**config.mk**
```make
export PLATFORM = asap7
export DESIGN_NAME = muldiv_unit
export DESIGN_NICKNAME = d
export VERILOG_FILES = /design/src/rtl/muldiv_pkg.sv /design/src/rtl/muldiv_step.sv /design/src/rtl/muldiv_unit.sv
export SDC_FILE = /design/constraint.sdc
export NUM_CORES = 1
export LEC_CHECK = 0
export ABC_AREA = 1
export BUFFER_PORTS_ARGS = -buffer_cell BUFx2_ASAP7_75t_R
export CORE_AREA = 1 1 36 22.3
export CORNER = WC
export DETAILED_ROUTE_END_ITERATION = 16
export DIE_AREA = 0 0 37 23.3
export PLACE_DENSITY = 0.68
export SLEW_MARGIN = 20
export SYNTH_ARGS = -nofsm -noshare
export SYNTH_HDL_FRONTEND = slang
export SYNTH_SLANG_ARGS = --single-unit
```
**constraint.sdc**
```tcl
# times in ps, capacitances in fF
create_clock -name Clk -period 1540 [get_ports Clk]
set_input_delay 308 -clock Clk [delete_from_list [all_inputs] [get_ports Clk]]
set_output_delay 308 -clock Clk [all_outputs]
set_load 1 [all_outputs]
```
**src/rtl/muldiv_pkg.sv**
```systemverilog
// Shared constants for the multiply/divide unit: funct codes (also used by
// the control unit decoder), FSM state encoding and the divide-by-zero fill.
package muldiv_pkg;

  localparam logic [5:0] FN_MULT  = 6'b011000;
  localparam logic [5:0] FN_MULTU = 6'b011001;
  localparam logic [5:0] FN_DIV   = 6'b011010;
  localparam logic [5:0] FN_DIVU  = 6'b011011;

  // Quotient forced on divide by zero; sliced to the unit width by the user.
  localparam logic [63:0] DIVZERO_LO = '1;

  typedef enum logic [1:0] {
    ST_IDLE = 2'd0,
    ST_RUN  = 2'd1,
    ST_FIX  = 2'd2,
    ST_DONE = 2'd3
  } md_state_t;

  function automatic logic funct_valid(input logic [5:0] f);
    return (f == FN_MULT) || (f == FN_MULTU) || (f == FN_DIV) || (f == FN_DIVU);
  endfunction

endpackage

```
**src/rtl/muldiv_step.sv**
```systemverilog
// One iteration of the iterative datapath.
// Multiply: shift-add, LSB of the low word selects whether op_i is added.
// Divide: restoring shift-subtract; remainder in the high word, dividend
// bits shift out of the low word MSB-first. The quotient bit is returned
// separately and inserted into bit 0 by the parent.
module muldiv_step #(
  parameter int WIDTH = 32
) (
  input  logic               div_i,
  input  logic [2*WIDTH-1:0] acc_i,
  input  logic [WIDTH-1:0]   op_i,
  output logic [2*WIDTH-1:0] acc_o,
  output logic               q_o
);

  logic [WIDTH:0]   sum;
  logic [WIDTH:0]   rem_sh;
  logic [WIDTH-1:0] rem_new;
  logic             ge;

  // Single-iteration combinational step for both modes.
  always_comb begin
    sum     = '0;
    rem_sh  = '0;
    rem_new = '0;
    ge      = 1'b0;
    acc_o   = acc_i;
    q_o     = 1'b0;
    if (!div_i) begin
      sum   = {1'b0, acc_i[2*WIDTH-1:WIDTH]} + (acc_i[0] ? {1'b0, op_i} : '0);
      acc_o = {sum, acc_i[WIDTH-1:1]};
    end else begin
      rem_sh  = {acc_i[2*WIDTH-1:WIDTH], acc_i[WIDTH-1]};
      ge      = (rem_sh >= {1'b0, op_i});
      rem_new = ge ? WIDTH'(rem_sh - {1'b0, op_i}) : rem_sh[WIDTH-1:0];
      acc_o   = {rem_new, acc_i[WIDTH-2:0], 1'b0};
      q_o     = ge;
    end
  end

endmodule

```
**src/rtl/muldiv_unit.sv**
```systemverilog
// Iterative MULT/MULTU/DIV/DIVU unit. Operands are converted to magnitudes
// on acceptance, WIDTH unsigned iterations run, and signs are restored in
// FIX before Hi/Lo are written.
module muldiv_unit
  import muldiv_pkg::*;
#(
  parameter int WIDTH = 32
) (
  input  logic             Clk,
  input  logic             Clr,
  input  logic             Start,
  input  logic [5:0]       Funct,
  input  logic [WIDTH-1:0] A,
  input  logic [WIDTH-1:0] B,
  output logic             Busy,
  output logic             Done,
  output logic [WIDTH-1:0] Hi,
  output logic [WIDTH-1:0] Lo,
  output logic             DivZero
);

  localparam int CW = $clog2(WIDTH);

  md_state_t          state_q, state_d;
  logic [CW-1:0]      cnt_q, cnt_d;
  logic [2*WIDTH-1:0] acc_q, acc_d;
  logic [WIDTH-1:0]   opb_q, opb_d;
  logic [WIDTH-1:0]   opa_q, opa_d;
  logic               div_q, div_d;
  logic               neg_q, neg_d;     // result (product/quotient) negated
  logic               rneg_q, rneg_d;   // remainder negated (dividend sign)
  logic               dzp_q, dzp_d;     // current divide has a zero divisor
  logic [WIDTH-1:0]   hi_q, hi_d;
  logic [WIDTH-1:0]   lo_q, lo_d;
  logic               dz_q, dz_d;

  logic [2*WIDTH-1:0] step_acc;
  logic               step_q;

  logic               f_sgn, f_div, a_neg, b_neg;
  logic [WIDTH-1:0]   abs_a, abs_b, quo, rem;
  logic [2*WIDTH-1:0] prod;

  muldiv_step #(.WIDTH(WIDTH)) u_step (
    .div_i (div_q),
    .acc_i (acc_q),
    .op_i  (opb_q),
    .acc_o (step_acc),
    .q_o   (step_q)
  );

  // Next-state, datapath updates and result correction.
  always_comb begin
    state_d = state_q;
    cnt_d   = cnt_q;
    acc_d   = acc_q;
    opb_d   = opb_q;
    opa_d   = opa_q;
    div_d   = div_q;
    neg_d   = neg_q;
    rneg_d  = rneg_q;
    dzp_d   = dzp_q;
    hi_d    = hi_q;
    lo_d    = lo_q;
    dz_d    = dz_q;
    prod    = '0;
    quo     = '0;
    rem     = '0;
    f_sgn   = (Funct == FN_MULT) || (Funct == FN_DIV);
    f_div   = (Funct == FN_DIV) || (Funct == FN_DIVU);
    a_neg   = f_sgn & A[WIDTH-1];
    b_neg   = f_sgn & B[WIDTH-1];
    abs_a   = a_neg ? -A : A;
    abs_b   = b_neg ? -B : B;
    unique case (state_q)
      ST_IDLE: begin
        if (Start && funct_valid(Funct)) begin
          state_d = ST_RUN;
          cnt_d   = '0;
          div_d   = f_div;
          neg_d   = a_neg ^ b_neg;
          rneg_d  = a_neg;
          dzp_d   = f_div && (B == '0);
          dz_d    = 1'b0;
          opa_d   = A;
          if (f_div) begin
            acc_d = {{WIDTH{1'b0}}, abs_a};
            opb_d = abs_b;
          end else begin
            acc_d = {{WIDTH{1'b0}}, abs_b};
            opb_d = abs_a;
          end
        end
      end
      ST_RUN: begin
        acc_d = div_q ? {step_acc[2*WIDTH-1:1], step_q} : step_acc;
        cnt_d = cnt_q + CW'(1);
        if (cnt_q == CW'(WIDTH - 1)) state_d = ST_FIX;
      end
      ST_FIX: begin
        if (!div_q) begin
          prod = neg_q ? -acc_q : acc_q;
          hi_d = prod[2*WIDTH-1:WIDTH];
          lo_d = prod[WIDTH-1:0];
        end else if (dzp_q) begin
          hi_d = opa_q;
          lo_d = DIVZERO_LO[WIDTH-1:0];
          dz_d = 1'b1;
        end else begin
          quo  = acc_q[WIDTH-1:0];
          rem  = acc_q[2*WIDTH-1:WIDTH];
          lo_d = neg_q ? -quo : quo;
          hi_d = rneg_q ? -rem : rem;
        end
        state_d = ST_DONE;
      end
      ST_DONE: state_d = ST_IDLE;
      default: state_d = ST_IDLE;
    endcase
  end

  // State and datapath registers; Clr aborts any operation at once.
  always_ff @(posedge Clk or posedge Clr) begin
    if (Clr) begin
      state_q <= ST_IDLE;
      cnt_q   <= '0;
      acc_q   <= '0;
      opb_q   <= '0;
      opa_q   <= '0;
      div_q   <= 1'b0;
      neg_q   <= 1'b0;
      rneg_q  <= 1'b0;
      dzp_q   <= 1'b0;
      hi_q    <= '0;
      lo_q    <= '0;
      dz_q    <= 1'b0;
    end else begin
      state_q <= state_d;
      cnt_q   <= cnt_d;
      acc_q   <= acc_d;
      opb_q   <= opb_d;
      opa_q   <= opa_d;
      div_q   <= div_d;
      neg_q   <= neg_d;
      rneg_q  <= rneg_d;
      dzp_q   <= dzp_d;
      hi_q    <= hi_d;
      lo_q    <= lo_d;
      dz_q    <= dz_d;
    end
  end

  assign Busy    = (state_q != ST_IDLE);
  assign Done    = (state_q == ST_DONE);
  assign Hi      = hi_q;
  assign Lo      = lo_q;
  assign DivZero = dz_q;

endmodule

```
=== After elaboration in Yosys (flattened, before gate mapping) ===
Index checks and enable logic that the tools add are counted.

* Logic and storage cells: 78
* Register bits: 204

* Multiplexer cells: 26
* Reduce and logical (&&, ||, !) cells: 16
* Add/sub/neg operators: 8
* Order comparisons: 1
* Eq/ne operators: 12
* Bitwise logic cells: 3

{| class="wikitable"
|+ Operators with widths
! operator !! count
|-
| 2-to-1 mux 32 bit || 12
|-
| 2-to-1 mux 64 bit || 3
|-
| negator 32 bit || 4
|-
| case mux 64 bit (2 select lines) || 1
|-
| negator 64 bit || 1
|-
| adder 32 x 32 -> 33 bit || 1
|-
| greater-or-equal comparator 33 x 32 -> 1 bit || 1
|-
| logical NOT 32 bit || 1
|-
| subtractor 32 bit || 1
|-
| == test 6 x 5 -> 1 bit (second input constant) || 4
|-
| case mux 5 bit (2 select lines) || 1
|-
| inequality test 2 bit (second input constant) || 4
|-
| case mux 2 bit (4 select lines) || 1
|-
| AND reduction 2 bit || 3
|-
| nonzero test 2 bit || 3
|-
| adder 5 x 1 -> 5 bit (second input constant) || 1
|-
| == test 5 bit (second input constant) || 1
|-
| logical OR 1 bit || 5
|-
| 2-to-1 mux 5 bit || 1
|-
| == test 2 bit (second input constant) || 2
|-
| 2-to-1 mux 1 bit || 4
|-
| 2-to-1 mux 2 bit || 2
|-
| AND reduction 4 bit || 1
|-
| bitwise AND 1 bit || 2
|-
| 5 further kinds || 6
|}

=== Longest topological paths before layout ===
Gate-level depths: netlist of run 1.

* Depth after elaboration: 7
* Depth in mapped cells: 16

=== By module ===
From an unflattened synthesis of run 1, not the netlist that was laid out.

* Cells, all modules: 3375
* Area, all modules: 379.605 µm²

{| class="wikitable"
|+ By module, submodules not included
! module !! sequential area each (µm²) !! times used !! cells an instance !! area an instance (µm²)
|-
| muldiv_unit || 77.332 || 1 || 2144 || 259.451
|-
| muldiv_step || 0.000 || 1 || 1231 || 120.154
|}

=== Worst setup path after synthesis of run 1 ===
OpenSTA, ideal clock, no wires.

* Path type: input to register
* Start: input A[2]
* End: register acc_q[23]
* Data arrival time: 694.9 ps
* Data required time: 1502.9 ps
* Buffers on the path: 0
* Path slack: 808.0 ps
* Cell stages on the path: 11
* Cells stage by stage: NOR2x1 -> NAND3x1 -> NOR3x1 -> NAND3x2 -> NOR3x1 -> NAND2x1 -> NAND2x1 -> XOR2x2 -> AND2x2 -> OAI21x1 -> AOI21x1

* Word-level cells in the longest chain between the ends: 5

{| class="wikitable"
|+ Ends and longest elaborated chain
! what !! RTL line !! source
|-
| start: declaration || muldiv_unit.sv:13 || <nowiki>input logic [WIDTH-1:0] A,</nowiki>
|-
| negator 32 bit || muldiv_unit.sv:73 || <nowiki>abs_a = a_neg ? -A : A;</nowiki>
|-
| 2-to-1 mux 32 bit || muldiv_unit.sv:73 ||
|-
| 2-to-1 mux 32 bit || muldiv_unit.sv:86 || <nowiki>if (f_div) begin</nowiki>
|-
| 2-to-1 mux 64 bit || muldiv_unit.sv:77 || <nowiki>if (Start && funct_valid(Funct)) begin</nowiki>
|-
| case mux 64 bit (2 select lines) || muldiv_unit.sv:75 || <nowiki>unique case (state_q)</nowiki>
|-
| end signal: assignment || muldiv_unit.sv:127 || <nowiki>acc_q <= '0;</nowiki>
|-
| end signal: assignment || muldiv_unit.sv:140 || <nowiki>acc_q <= acc_d;</nowiki>
|-
| end: declaration || muldiv_unit.sv:26 || <nowiki>logic [2*WIDTH-1:0] acc_q, acc_d;</nowiki>
|}

Every way passes these cells. The select of a mux whose other input is x is not followed.
A chain may end at the register's enable or synchronous reset.

=== Worst setup path in the final report of run 1 ===
* Start: register acc_q[59]
* End: register acc_q[48]

* Word-level cells in the longest chain between the ends: 4

{| class="wikitable"
|+ Ends and longest elaborated chain
! what !! RTL line !! source
|-
| greater-or-equal comparator 33 x 32 -> 1 bit || muldiv_step.sv:34 || <nowiki>ge = (rem_sh >= {1'b0, op_i});</nowiki>
|-
| 2-to-1 mux 32 bit || muldiv_step.sv:35 || <nowiki>rem_new = ge ? WIDTH'(rem_sh - {1'b0, op_i}) : rem_sh[WIDTH-1:0];</nowiki>
|-
| 2-to-1 mux 64 bit || muldiv_step.sv:29 || <nowiki>if (!div_i) begin</nowiki>
|-
| case mux 64 bit (2 select lines) || muldiv_unit.sv:75 ||
|}

Every way passes these cells.

==> out/results.tsv, run 1 <==
metric	value	unit
Worst path slowest cell	DFFASRHQNx1	
Critical R2R Capture	acc_q[48]$_DFFE_PP0P_	
Vias	27700	
Synth Instances	2916	
final setup TNS	0	ps
slew margin rel.	0.232	
synth warn	1	
htree depth	1	
fin. max-slew vios	0	
final routed DRC violation total	0	
design area	357	µm²
ANT cells	0	
largest net degree at the start of global routing	73	
Avg Inst Size Synth	0.115	µm²
crit-path leading delay family	compound AO/OA/AOI/OAI gates	
clock skew	12.8	ps
slowest stage delay, CP	168	ps
Synth cell types	52	
fraction of layout cells with a size suffix above 1	0.227	
crit end category	flop	
R2R setup slack	641	ps
unrepaired setup endpoints after global routing	false	
worst path cell trace	INVx1 -> NAND2x1 -> OAI21x1 -> AOI21x1 -> OA21x2 -> OAI21x1 -> AOI21x1 -> BUFx2 -> AO21x1 -> AOI21x1 -> OAI21x1	
setup repair bufs after CTS	0	
min-delay src	Lo[26]$_DFFE_PP0P_	
most common cell in the netlist	INVx1	
overall routed net length	10900	µm
Top Ports	140	
DR vias/cell	8.20	
# setup viols final	0	
Worst Hold Class	flop to flop	
Cells on Worst Hold Path	1	
Crit path required time	1619	ps
# resized after CTS	0	
DR WL M4	2830	µm
fin crit share	0.584	
Worst-Skew Late Latency	124	ps
Cell Pwr Density	3980	nW/µm²
die width	37	µm
Worst-Margin Slew	246	ps
Final Critical Period	899	ps
root buffer selected by CTS	BUFx8	
DP HPWL	8980	µm
GRT Total Usage	0.149	
post-placement cell area	350	µm²
status	complete, no violations	
largest cells by area after synthesis	DFFASRHQNx1 (23%), NOR2x1 (9.6%), AO21x1 (8.4%)	
clk sink count	204	
vias in the first global route	22700	
Final nets	3247	
post-synthesis sequential area ratio	0.230	
#FFs+latches synth	204	
critical path peak fanout	24	
launching point of the worst reg2reg path	acc_q[59]$_DFFE_PP0P_	
final hold viol count	0	
clock transition at the registers of the reported paths	25	ps
Leak	3650	nW
Worst R2R Path Depth	11	
drt wl/cell	3.24	µm
Primary FF master, synth	DFFASRHQNx1	
pre-CTS setup slack	556	ps
CTS Buf Count	14	
critical path class	flop to flop	
worst setup margin	641	ps
Longest Clk Path Bufs	3	
top post-synthesis cells by count	INVx1 (409), NOR2x1 (367), AO21x1 (324), AOI21x1 (229), NAND2x1 (218)	
area leader, netlist	DFFASRHQNx1	
Initial DRT Pass Iterations	4	
ys async rst share	1.00	
Startpoint Class	flop	
fmax	1.11	GHz
worst path bufs/invs	2	
initial core utilization	0.457	
hold_buf cts	0	
# fillers	4070	
die area	862	µm²
Max Cap Viol	0	
Syn-to-layout area delta	6.28	%
Worst EP arrival	978	ps
CTS tree	built	
Post-DRT Antenna Nets	0	
DRT iter0 DRCs	657	
maximum vdd ir drop	1.79	mV
cell area after synthesis	336	µm²
GPL Wtd Cong	0.664	
Die H	23.3	µm
GRT Residual Overflow	0	
top-area cell type share of the netlist area	0.230	
global-route wire length before repair	15200	µm
M2 WL	4000	µm
Hold EP	Lo[26]$_DFFE_PP0P_	
routed wl M3	3930	µm
Core Area	736	µm²
Site Rows	78	
I/O Buffers	139	
-- through the flow --
stage	hold WS, ps	instances	util	power (mW)
floorplan	80.2	3119	-	1.15
detailed placement	82.9	3346	0.476	1.30
global route	85.2	3375	0.485	1.46
finish	82.3	3375	0.485	1.42
CTS	82.7	3369	0.483	1.40
global placement	82.5	3344	0.476	1.29
-- layout make-up --
cell class                 count  area (µm²)  share of cell area
sequential                   204        77.3               0.217
tap                          196        5.72              0.0160
multi-input combinational   2128         225               0.630
inverter                     434        19.7              0.0553
timing repair buffer         186        15.0              0.0421
tie                          204        8.92              0.0250
clock inverter                 4       0.350            0.000980
clock buffer                  19        5.00              0.0140
-- worst max path at each step --
stage / start / end / slack, ps / depth (start not counted)
floorplan: Clr / DivZero$_DFFE_PP0P_ / 246 / 1
global placement: Funct[5] / acc_q[3]$_DFFE_PP0P_ / 570 / 12
detailed placement: Funct[5] / acc_q[3]$_DFFE_PP0P_ / 556 / 12
CTS: acc_q[59]$_DFFE_PP0P_ / acc_q[48]$_DFFE_PP0P_ / 676 / 11
global route: acc_q[59]$_DFFE_PP0P_ / acc_q[48]$_DFFE_PP0P_ / 634 / 11
finish: acc_q[59]$_DFFE_PP0P_ / acc_q[48]$_DFFE_PP0P_ / 641 / 11
-- cells by family (layout without fill, tap and decap cells) --
group                    after synthesis  count (layout)  share of synthesized area
AO/OA/AOI/OAI                        957             957                      0.307
XOR/XNOR                             156             156                     0.0751
adder cells (fa/ha/maj)                6               6                    0.00278
buffers and inverters                583             643                      0.100
flip-flops                           204             204                      0.230
other                                  1             204                   0.000130
AND/OR/NAND/NOR                     1009            1009                      0.284
-- cells in the final DEF (no fill, tap or decap), types with 14 or more instances in the layout --
cell type / count
INVx1: 400
NOR2x1: 367
AO21x1: 324
AOI21x1: 229
NAND2x1: 218
OAI21x1: 205
DFFASRHQNx1: 204
TIEHIx1: 204
BUFx2: 170
AND2x2: 159
XOR2x2: 104
OA21x2: 102
AND3x1: 94
AOI22x1: 48
OR3x1: 38
XNOR2x2: 38
NAND3x1: 33
NAND2x2: 27
INVx2: 24
AND4x1: 22
AO221x1: 17
NOR2x2: 14
XNOR2x1: 14
BUFx16f: 14
-- report_power, final --
group | leakage (nW) | total (mW) | internal [mW] | switching (mW)
combinational | 3020 | 1.02 | 0.418 | 0.597
clock | 112 | 0.103 | 0.0539 | 0.0488
sequential | 515 | 0.300 | 0.210 | 0.0900
total | 3650 | 1.42 | 0.682 | 0.735
-- registers in the layout, indices dropped and copies added (netlist names) --
register / cells
acc_q: 64
Hi: 32
Lo: 32
opa_q: 32
opb_q: 32
cnt_q: 5
state_q: 2
DivZero: 1
div_q: 1
dzp_q: 1
neg_q: 1
rneg_q: 1
-- worst register-to-register path, stage by stage (launching register included) --
cell and delay, ps:
DFFASRHQNx1 168, INVx1 106, NAND2x1 69, OAI21x1 45
AOI21x1 41, OA21x2 46, OAI21x1 25, AOI21x1 95
BUFx2 142, AO21x1 63, AOI21x1 18, OAI21x1 37
-- layer usage --
layer,GRT usage,part of all wire,vias to the layer above
M1,-,-,9763
M2,0.379,0.37,14900
M3,0.219,0.36,2810
M4,0.136,0.26,207
M5,0.0129,0.015,24
M6,0,0.0015,0
M7,0,0,-
Power figures use the tool's default switching activity.
==> run 2: changes to the inputs <==
--- a/config.mk
+++ b/config.mk
@@ -11,7 +11,7 @@
 export CORNER = WC
 export DETAILED_ROUTE_END_ITERATION = 16
 export DIE_AREA = 0 0 37 23.3
-export PLACE_DENSITY = 0.68
+export PLACE_DENSITY = 0.7
 export SLEW_MARGIN = 20
 export SYNTH_ARGS = -nofsm -noshare
 export SYNTH_HDL_FRONTEND = slang
==> constraint.sdc (replaced) <==
# times in ps, capacitances in fF
create_clock -name Clk -period 762 [get_ports Clk]
set_input_delay 152.4 -clock Clk [delete_from_list [all_inputs] [get_ports Clk]]
set_output_delay 152.4 -clock Clk [all_outputs]
set_load 1 [all_outputs]
==> run 2 against run 1 <==
Effect of this change: core utilization increased by 0.57 points; final cell count increased by 1.9%; largest power group unchanged; via count up 2.4%; highest routed layer unchanged.
==> out/results.tsv, run 2 (synthesis gave the netlist of run 1 again) <==
metric	value	unit
root buffer selected by CTS	BUFx8	
Startpoint Class	flop	
setup repair bufs after CTS	0	
crit end category	flop	
CTS Buf Count	13	
Comb pwr share	0.741	
htree depth	1	
R2R setup slack	39	ps
initial core utilization	0.457	
Final Critical Period	723	ps
final setup TNS	0	ps
routed wl M3	3950	µm
Post-DRT Antenna Nets	0	
unrepaired setup endpoints after global routing	false	
Core Area	736	µm²
Final Power	2.91	mW
I/O Buffers	139	
die width	37	µm
final routed DRC violation total	0	
vias in the first global route	23300	
Leak	3700	nW
DR WL M4	2850	µm
commonest cells after routing, fill and taps aside	INVx1 (401), NOR2x1 (367), AO21x1 (324)	
Die H	23.3	µm
Worst-Skew Late Latency	123	ps
commonest non-fill, non-tap cell in the layout	INVx1	
Sw Ratio	0.518	
Crit path required time	844	ps
maximum vdd ir drop	4.06	mV
slew margin rel.	0.256	
critical path class	flop to flop	
# resized after CTS	0	
die area	862	µm²
max reg flops	64	
DP HPWL	9100	µm
GRT Residual Overflow	0	
Most flops, register	acc_q	
clk sink count	204	
Vias	28300	
Final nets	3311	
Critical R2R Capture	acc_q[55]$_DFFE_PP0P_	
sw power	1.51	mW
Worst-Margin Slew	238	ps
# setup viols final	0	
Site Rows	78	
CTS tree	built	
Syn-to-layout area delta	7.53	%
Internal Power	1.40	mW
fin crit share	0.949	
final core utilization	0.491	
final hold viol count	0	
overall routed net length	11000	µm
hold_buf cts	0	
clock power share	0.066	
DR vias/cell	8.23	
clock skew	10.7	ps
clock transition at the registers of the reported paths	24	ps
Cell Pwr Density	8050	nW/µm²
Worst R2R Path Depth	14	
Initial DRT Pass Iterations	5	
critical path peak fanout	32	
fin. max-slew vios	0	
ANT cells	0	
Max Cap Viol	0	
sequential group share of total power	0.193	
drt wl/cell	3.19	µm
Top Ports	140	
GPL Wtd Cong	0.699	
M2 WL	3900	µm
largest net degree at the start of global routing	70	
launching point of the worst reg2reg path	acc_q[0]$_DFFE_PP0P_	
fraction of layout cells with a size suffix above 1	0.242	
GRT Total Usage	0.150	
Worst EP arrival	805	ps
global-route wire length before repair	15300	µm
status	complete, no violations	
Worst Hold Class	input port to asynchronous set/reset pin	
Longest Clk Path Bufs	3	
DRT iter0 DRCs	700	
fmax	1.38	GHz
==> run 2: changes by cell type in the layout (fill, tap and decap cells not counted), sizes merged <==
cell / change
CKINVDC: +1
INV: -1
BUF: +64
==> run 2: through the flow <==
stage               hold slack [ps]  cell area [µm²]  setup slack [ps]  instances
finish                         63.8              361              39.0       3439
global route                   60.5              361              17.9       3439
CTS                            63.7              361              61.2       3437
detailed placement             83.6              356              69.6       3415
global placement               82.3              356              71.5       3415
floorplan                      80.2              345              91.7       3119
==> run 2: area by class of cell <==
cell class | instances | area [µm²]
multi-input combinational | 2128 | 225
timing repair buffer | 251 | 19.6
clock buffer | 18 | 4.33
inverter | 434 | 19.7
sequential | 204 | 77.3
clock inverter | 4 | 0.656
tap | 196 | 5.72
fill | 4178 | 375
tie | 204 | 8.92
==> run 2: worst max-delay path, cell delays in order (launching register included) <==
cell         delay [ps]
DFFASRHQNx1         116
BUFx2               116
NOR2x1               55
XOR2x2               63
INVx1                28
NOR2x1               34
NAND2x1              27
INVx1                34
AND4x1               54
NAND2x1              22
INVx1                19
OAI21x1              16
AOI21x1              29
AOI21x1              25
OAI21x1              19
==> run 2: power groups by stage <==
| stage | registers, mW | clock network (mW) | logic [mW] |
|---|---|---|---|
| global route | 0.566 | 0.199 | 2.23 |
| detailed placement | 0.561 | 0 | 2.11 |
| finish | 0.562 | 0.193 | 2.15 |
| CTS | 0.556 | 0.191 | 2.11 |
| global placement | 0.560 | 0 | 2.10 |
| floorplan | 0.521 | 0 | 1.79 |
==> run 2: how the worst max path moves through the flow <==
stage                               from                    end  slack, ps  cells after the start
detailed placement  acc_q[0]$_DFFE_PP0P_  acc_q[55]$_DFFE_PP0P_         70                     14
floorplan           acc_q[0]$_DFFE_PP0P_  acc_q[49]$_DFFE_PP0P_         92                     15
finish              acc_q[0]$_DFFE_PP0P_  acc_q[55]$_DFFE_PP0P_         39                     14
global placement    acc_q[0]$_DFFE_PP0P_  acc_q[55]$_DFFE_PP0P_         71                     14
CTS                 acc_q[0]$_DFFE_PP0P_  acc_q[55]$_DFFE_PP0P_         61                     14
global route        acc_q[0]$_DFFE_PP0P_  acc_q[55]$_DFFE_PP0P_         18                     14
==> run 2: per-layer routing <==
| layer | vias up | global-route usage | share of wire |
|---|---|---|---|
| M2 | 15200 | 0.380 | 0.35 |
| M7 | - | 0 | 0 |
| M6 | 0 | 0.00635 | 0.0070 |
| M3 | 2961 | 0.221 | 0.36 |
| M5 | 27 | 0.0156 | 0.019 |
| M1 | 9897 | - | - |
| M4 | 281 | 0.128 | 0.26 |
==> run 3: changes to the inputs <==
--- a/config.mk
+++ b/config.mk
@@ -6,13 +6,12 @@
 export NUM_CORES = 1
 export LEC_CHECK = 0
 export ABC_AREA = 1
-export BUFFER_PORTS_ARGS = -buffer_cell BUFx2_ASAP7_75t_R
-export CORE_AREA = 1 1 36 22.3
+export CORE_AREA = 1 1 34.3 21.2
 export CORNER = WC
 export DETAILED_ROUTE_END_ITERATION = 16
-export DIE_AREA = 0 0 37 23.3
-export PLACE_DENSITY = 0.7
-export SLEW_MARGIN = 20
+export DIE_AREA = 0 0 35.3 22.2
+export DONT_BUFFER_PORTS = 1
+export PLACE_DENSITY = 0.74
 export SYNTH_ARGS = -nofsm -noshare
 export SYNTH_HDL_FRONTEND = slang
 export SYNTH_SLANG_ARGS = --single-unit
==> run 3 against run 2 <==
Effect of this change: core utilization up 3.4 points; sequential share of layout area rose by 0.74 points; combinational power decreased by 2%; routed wire length is 0.63% lower; flip-flop and latch count unchanged; largest cell class unchanged.
==> out/results.tsv, run 3 (synthesis gave the netlist of run 1 again) <==
metric	value	unit
Worst-Margin Slew	286	ps
I/O Buffers	0	
Die H	22.2	µm
global-route wire length before repair	15300	µm
Leak	3520	nW
slowest stage delay, CP	123	ps
clk sink count	204	
fraction of layout cells with a size suffix above 1	0.202	
final setup TNS	0	ps
slew margin rel.	0.106	
initial core utilization	0.505	
commonest cells after routing, fill and taps aside	INVx1 (401), NOR2x1 (367), AO21x1 (324)	
setup repair bufs after CTS	0	
die width	35.3	µm
crit end category	flop	
DP HPWL	8960	µm
hold_buf cts	0	
post-placement cell area	344	µm²
status	complete, no violations	
ANT cells	0	
Min Hold Slack	16.7	ps
Register Area	77.3	µm²
R2R setup slack	44	ps
# fillers	3380	
fin. max-slew vios	0	
worst path bufs/invs	1	
design area	349	µm²
worst path cell trace	BUFx2 -> OA21x2 -> NOR2x1 -> NAND2x1 -> NOR2x1 -> NAND3x1 -> AOI21x1 -> AOI21x1 -> OAI21x1 -> NOR2x1 -> NOR2x1 -> OAI21x1	
Crit path required time	846	ps
unrepaired setup endpoints after global routing	false	
drt wl/cell	3.34	µm
GPL Wtd Cong	0.733	
vias in the first global route	23600	
Post-DRT Antenna Nets	0	
crit-path leading delay family	simple AND/OR/NAND/NOR gates	
root buffer selected by CTS	BUFx8	
Worst-Skew Late Latency	125	ps
maximum vdd ir drop	3.79	mV
final hold viol count	0	
Worst Hold Class	input port to asynchronous set/reset pin	
Max Cap Viol	0	
critical path peak fanout	32	
final routed DRC violation total	0	
fin crit share	0.943	
commonest non-fill, non-tap cell in the layout	INVx1	
DRT iter0 DRCs	868	
clock skew	12.0	ps
Top Ports	140	
Syn-to-layout area delta	3.95	%
CTS tree	built	
Final Critical Period	718	ps
# setup viols final	0	
DR vias/cell	8.62	
GRT Total Usage	0.164	
cell mode on critical path	NOR2x1	
Worst path slowest cell	BUFx2	
htree depth	1	
die area	784	µm²
Startpoint Class	flop	
Initial DRT Pass Iterations	4	
CP startpoint	acc_q[0]$_DFFE_PP0P_	
Core Area	665	µm²
Vias	28200	
clock transition at the registers of the reported paths	25	ps
Final nets	3149	
fmax	1.39	GHz
Worst R2R Path Depth	12	
launching point of the worst reg2reg path	acc_q[0]$_DFFE_PP0P_	
Site Rows	74	
CTS Buf Count	14	
critical path class	flop to flop	
Worst path depth	12	
area occupied by multi-input gates	225	µm²
max reg flops	64	
Most flops, register	acc_q	
# resized after CTS	0	
overall routed net length	10900	µm
largest net degree at the start of global routing	67	
Cell Pwr Density	8250	nW/µm²
Longest Clk Path Bufs	3	
Worst EP arrival	803	ps
Critical R2R Capture	acc_q[51]$_DFFE_PP0P_	
GRT Residual Overflow	0	
end of the critical path	acc_q[51]$_DFFE_PP0P_	
[run 3: final cells by class]
class                           count  share of cell area
Inverter                          434              0.0565
Sequential cell                   204               0.221
Clock inverter                      5             0.00225
Clock buffer                       18              0.0138
Multi-Input combinational cell   2128               0.644
Tie cell                          204              0.0256
Tap cell                          186              0.0155
Timing Repair Buffer               88              0.0207
[run 3: how the worst min path moves through the flow]
stage                             startpoint               endpoint  slack, ps
after floorplan           Lo[12]$_DFFE_PP0P_     Lo[12]$_DFFE_PP0P_         80
after global placement    Lo[20]$_DFFE_PP0P_     Lo[20]$_DFFE_PP0P_         83
after detailed placement   Lo[7]$_DFFE_PP0P_      Lo[7]$_DFFE_PP0P_         83
after CTS                                Clr  acc_q[43]$_DFFE_PP0P_         24
after global routing                     Clr  acc_q[43]$_DFFE_PP0P_         14
final                                    Clr  acc_q[43]$_DFFE_PP0P_         17
[run 3: layer usage]
metal | routed length (µm) | GRT usage
M2 | 3510 | 0.388
M3 | 4020 | 0.250
M4 | 2940 | 0.152
M5 | 301 | 0.0225
M6 | 150 | 0.0157
M7 | 0 | 0
[run 3: through the flow]
step / instances / setup WS (ps) / total power, mW / utilization
after floorplan: 3119 / 91.7 / 2.32 / -
after global placement: 3244 / 79.4 / 2.59 / 0.517
after detailed placement: 3244 / 71.2 / 2.61 / 0.517
after CTS: 3267 / 63.9 / 2.82 / 0.525
after global routing: 3267 / 35.0 / 2.95 / 0.525
final: 3267 / 43.6 / 2.88 / 0.525
[run 3: power by group]
part	switching, mW	internal (mW)	total (mW)
Sequential	0.148	0.424	0.573
Combinational	1.26	0.835	2.10
Clock	0.102	0.107	0.210
Total	1.51	1.37	2.88
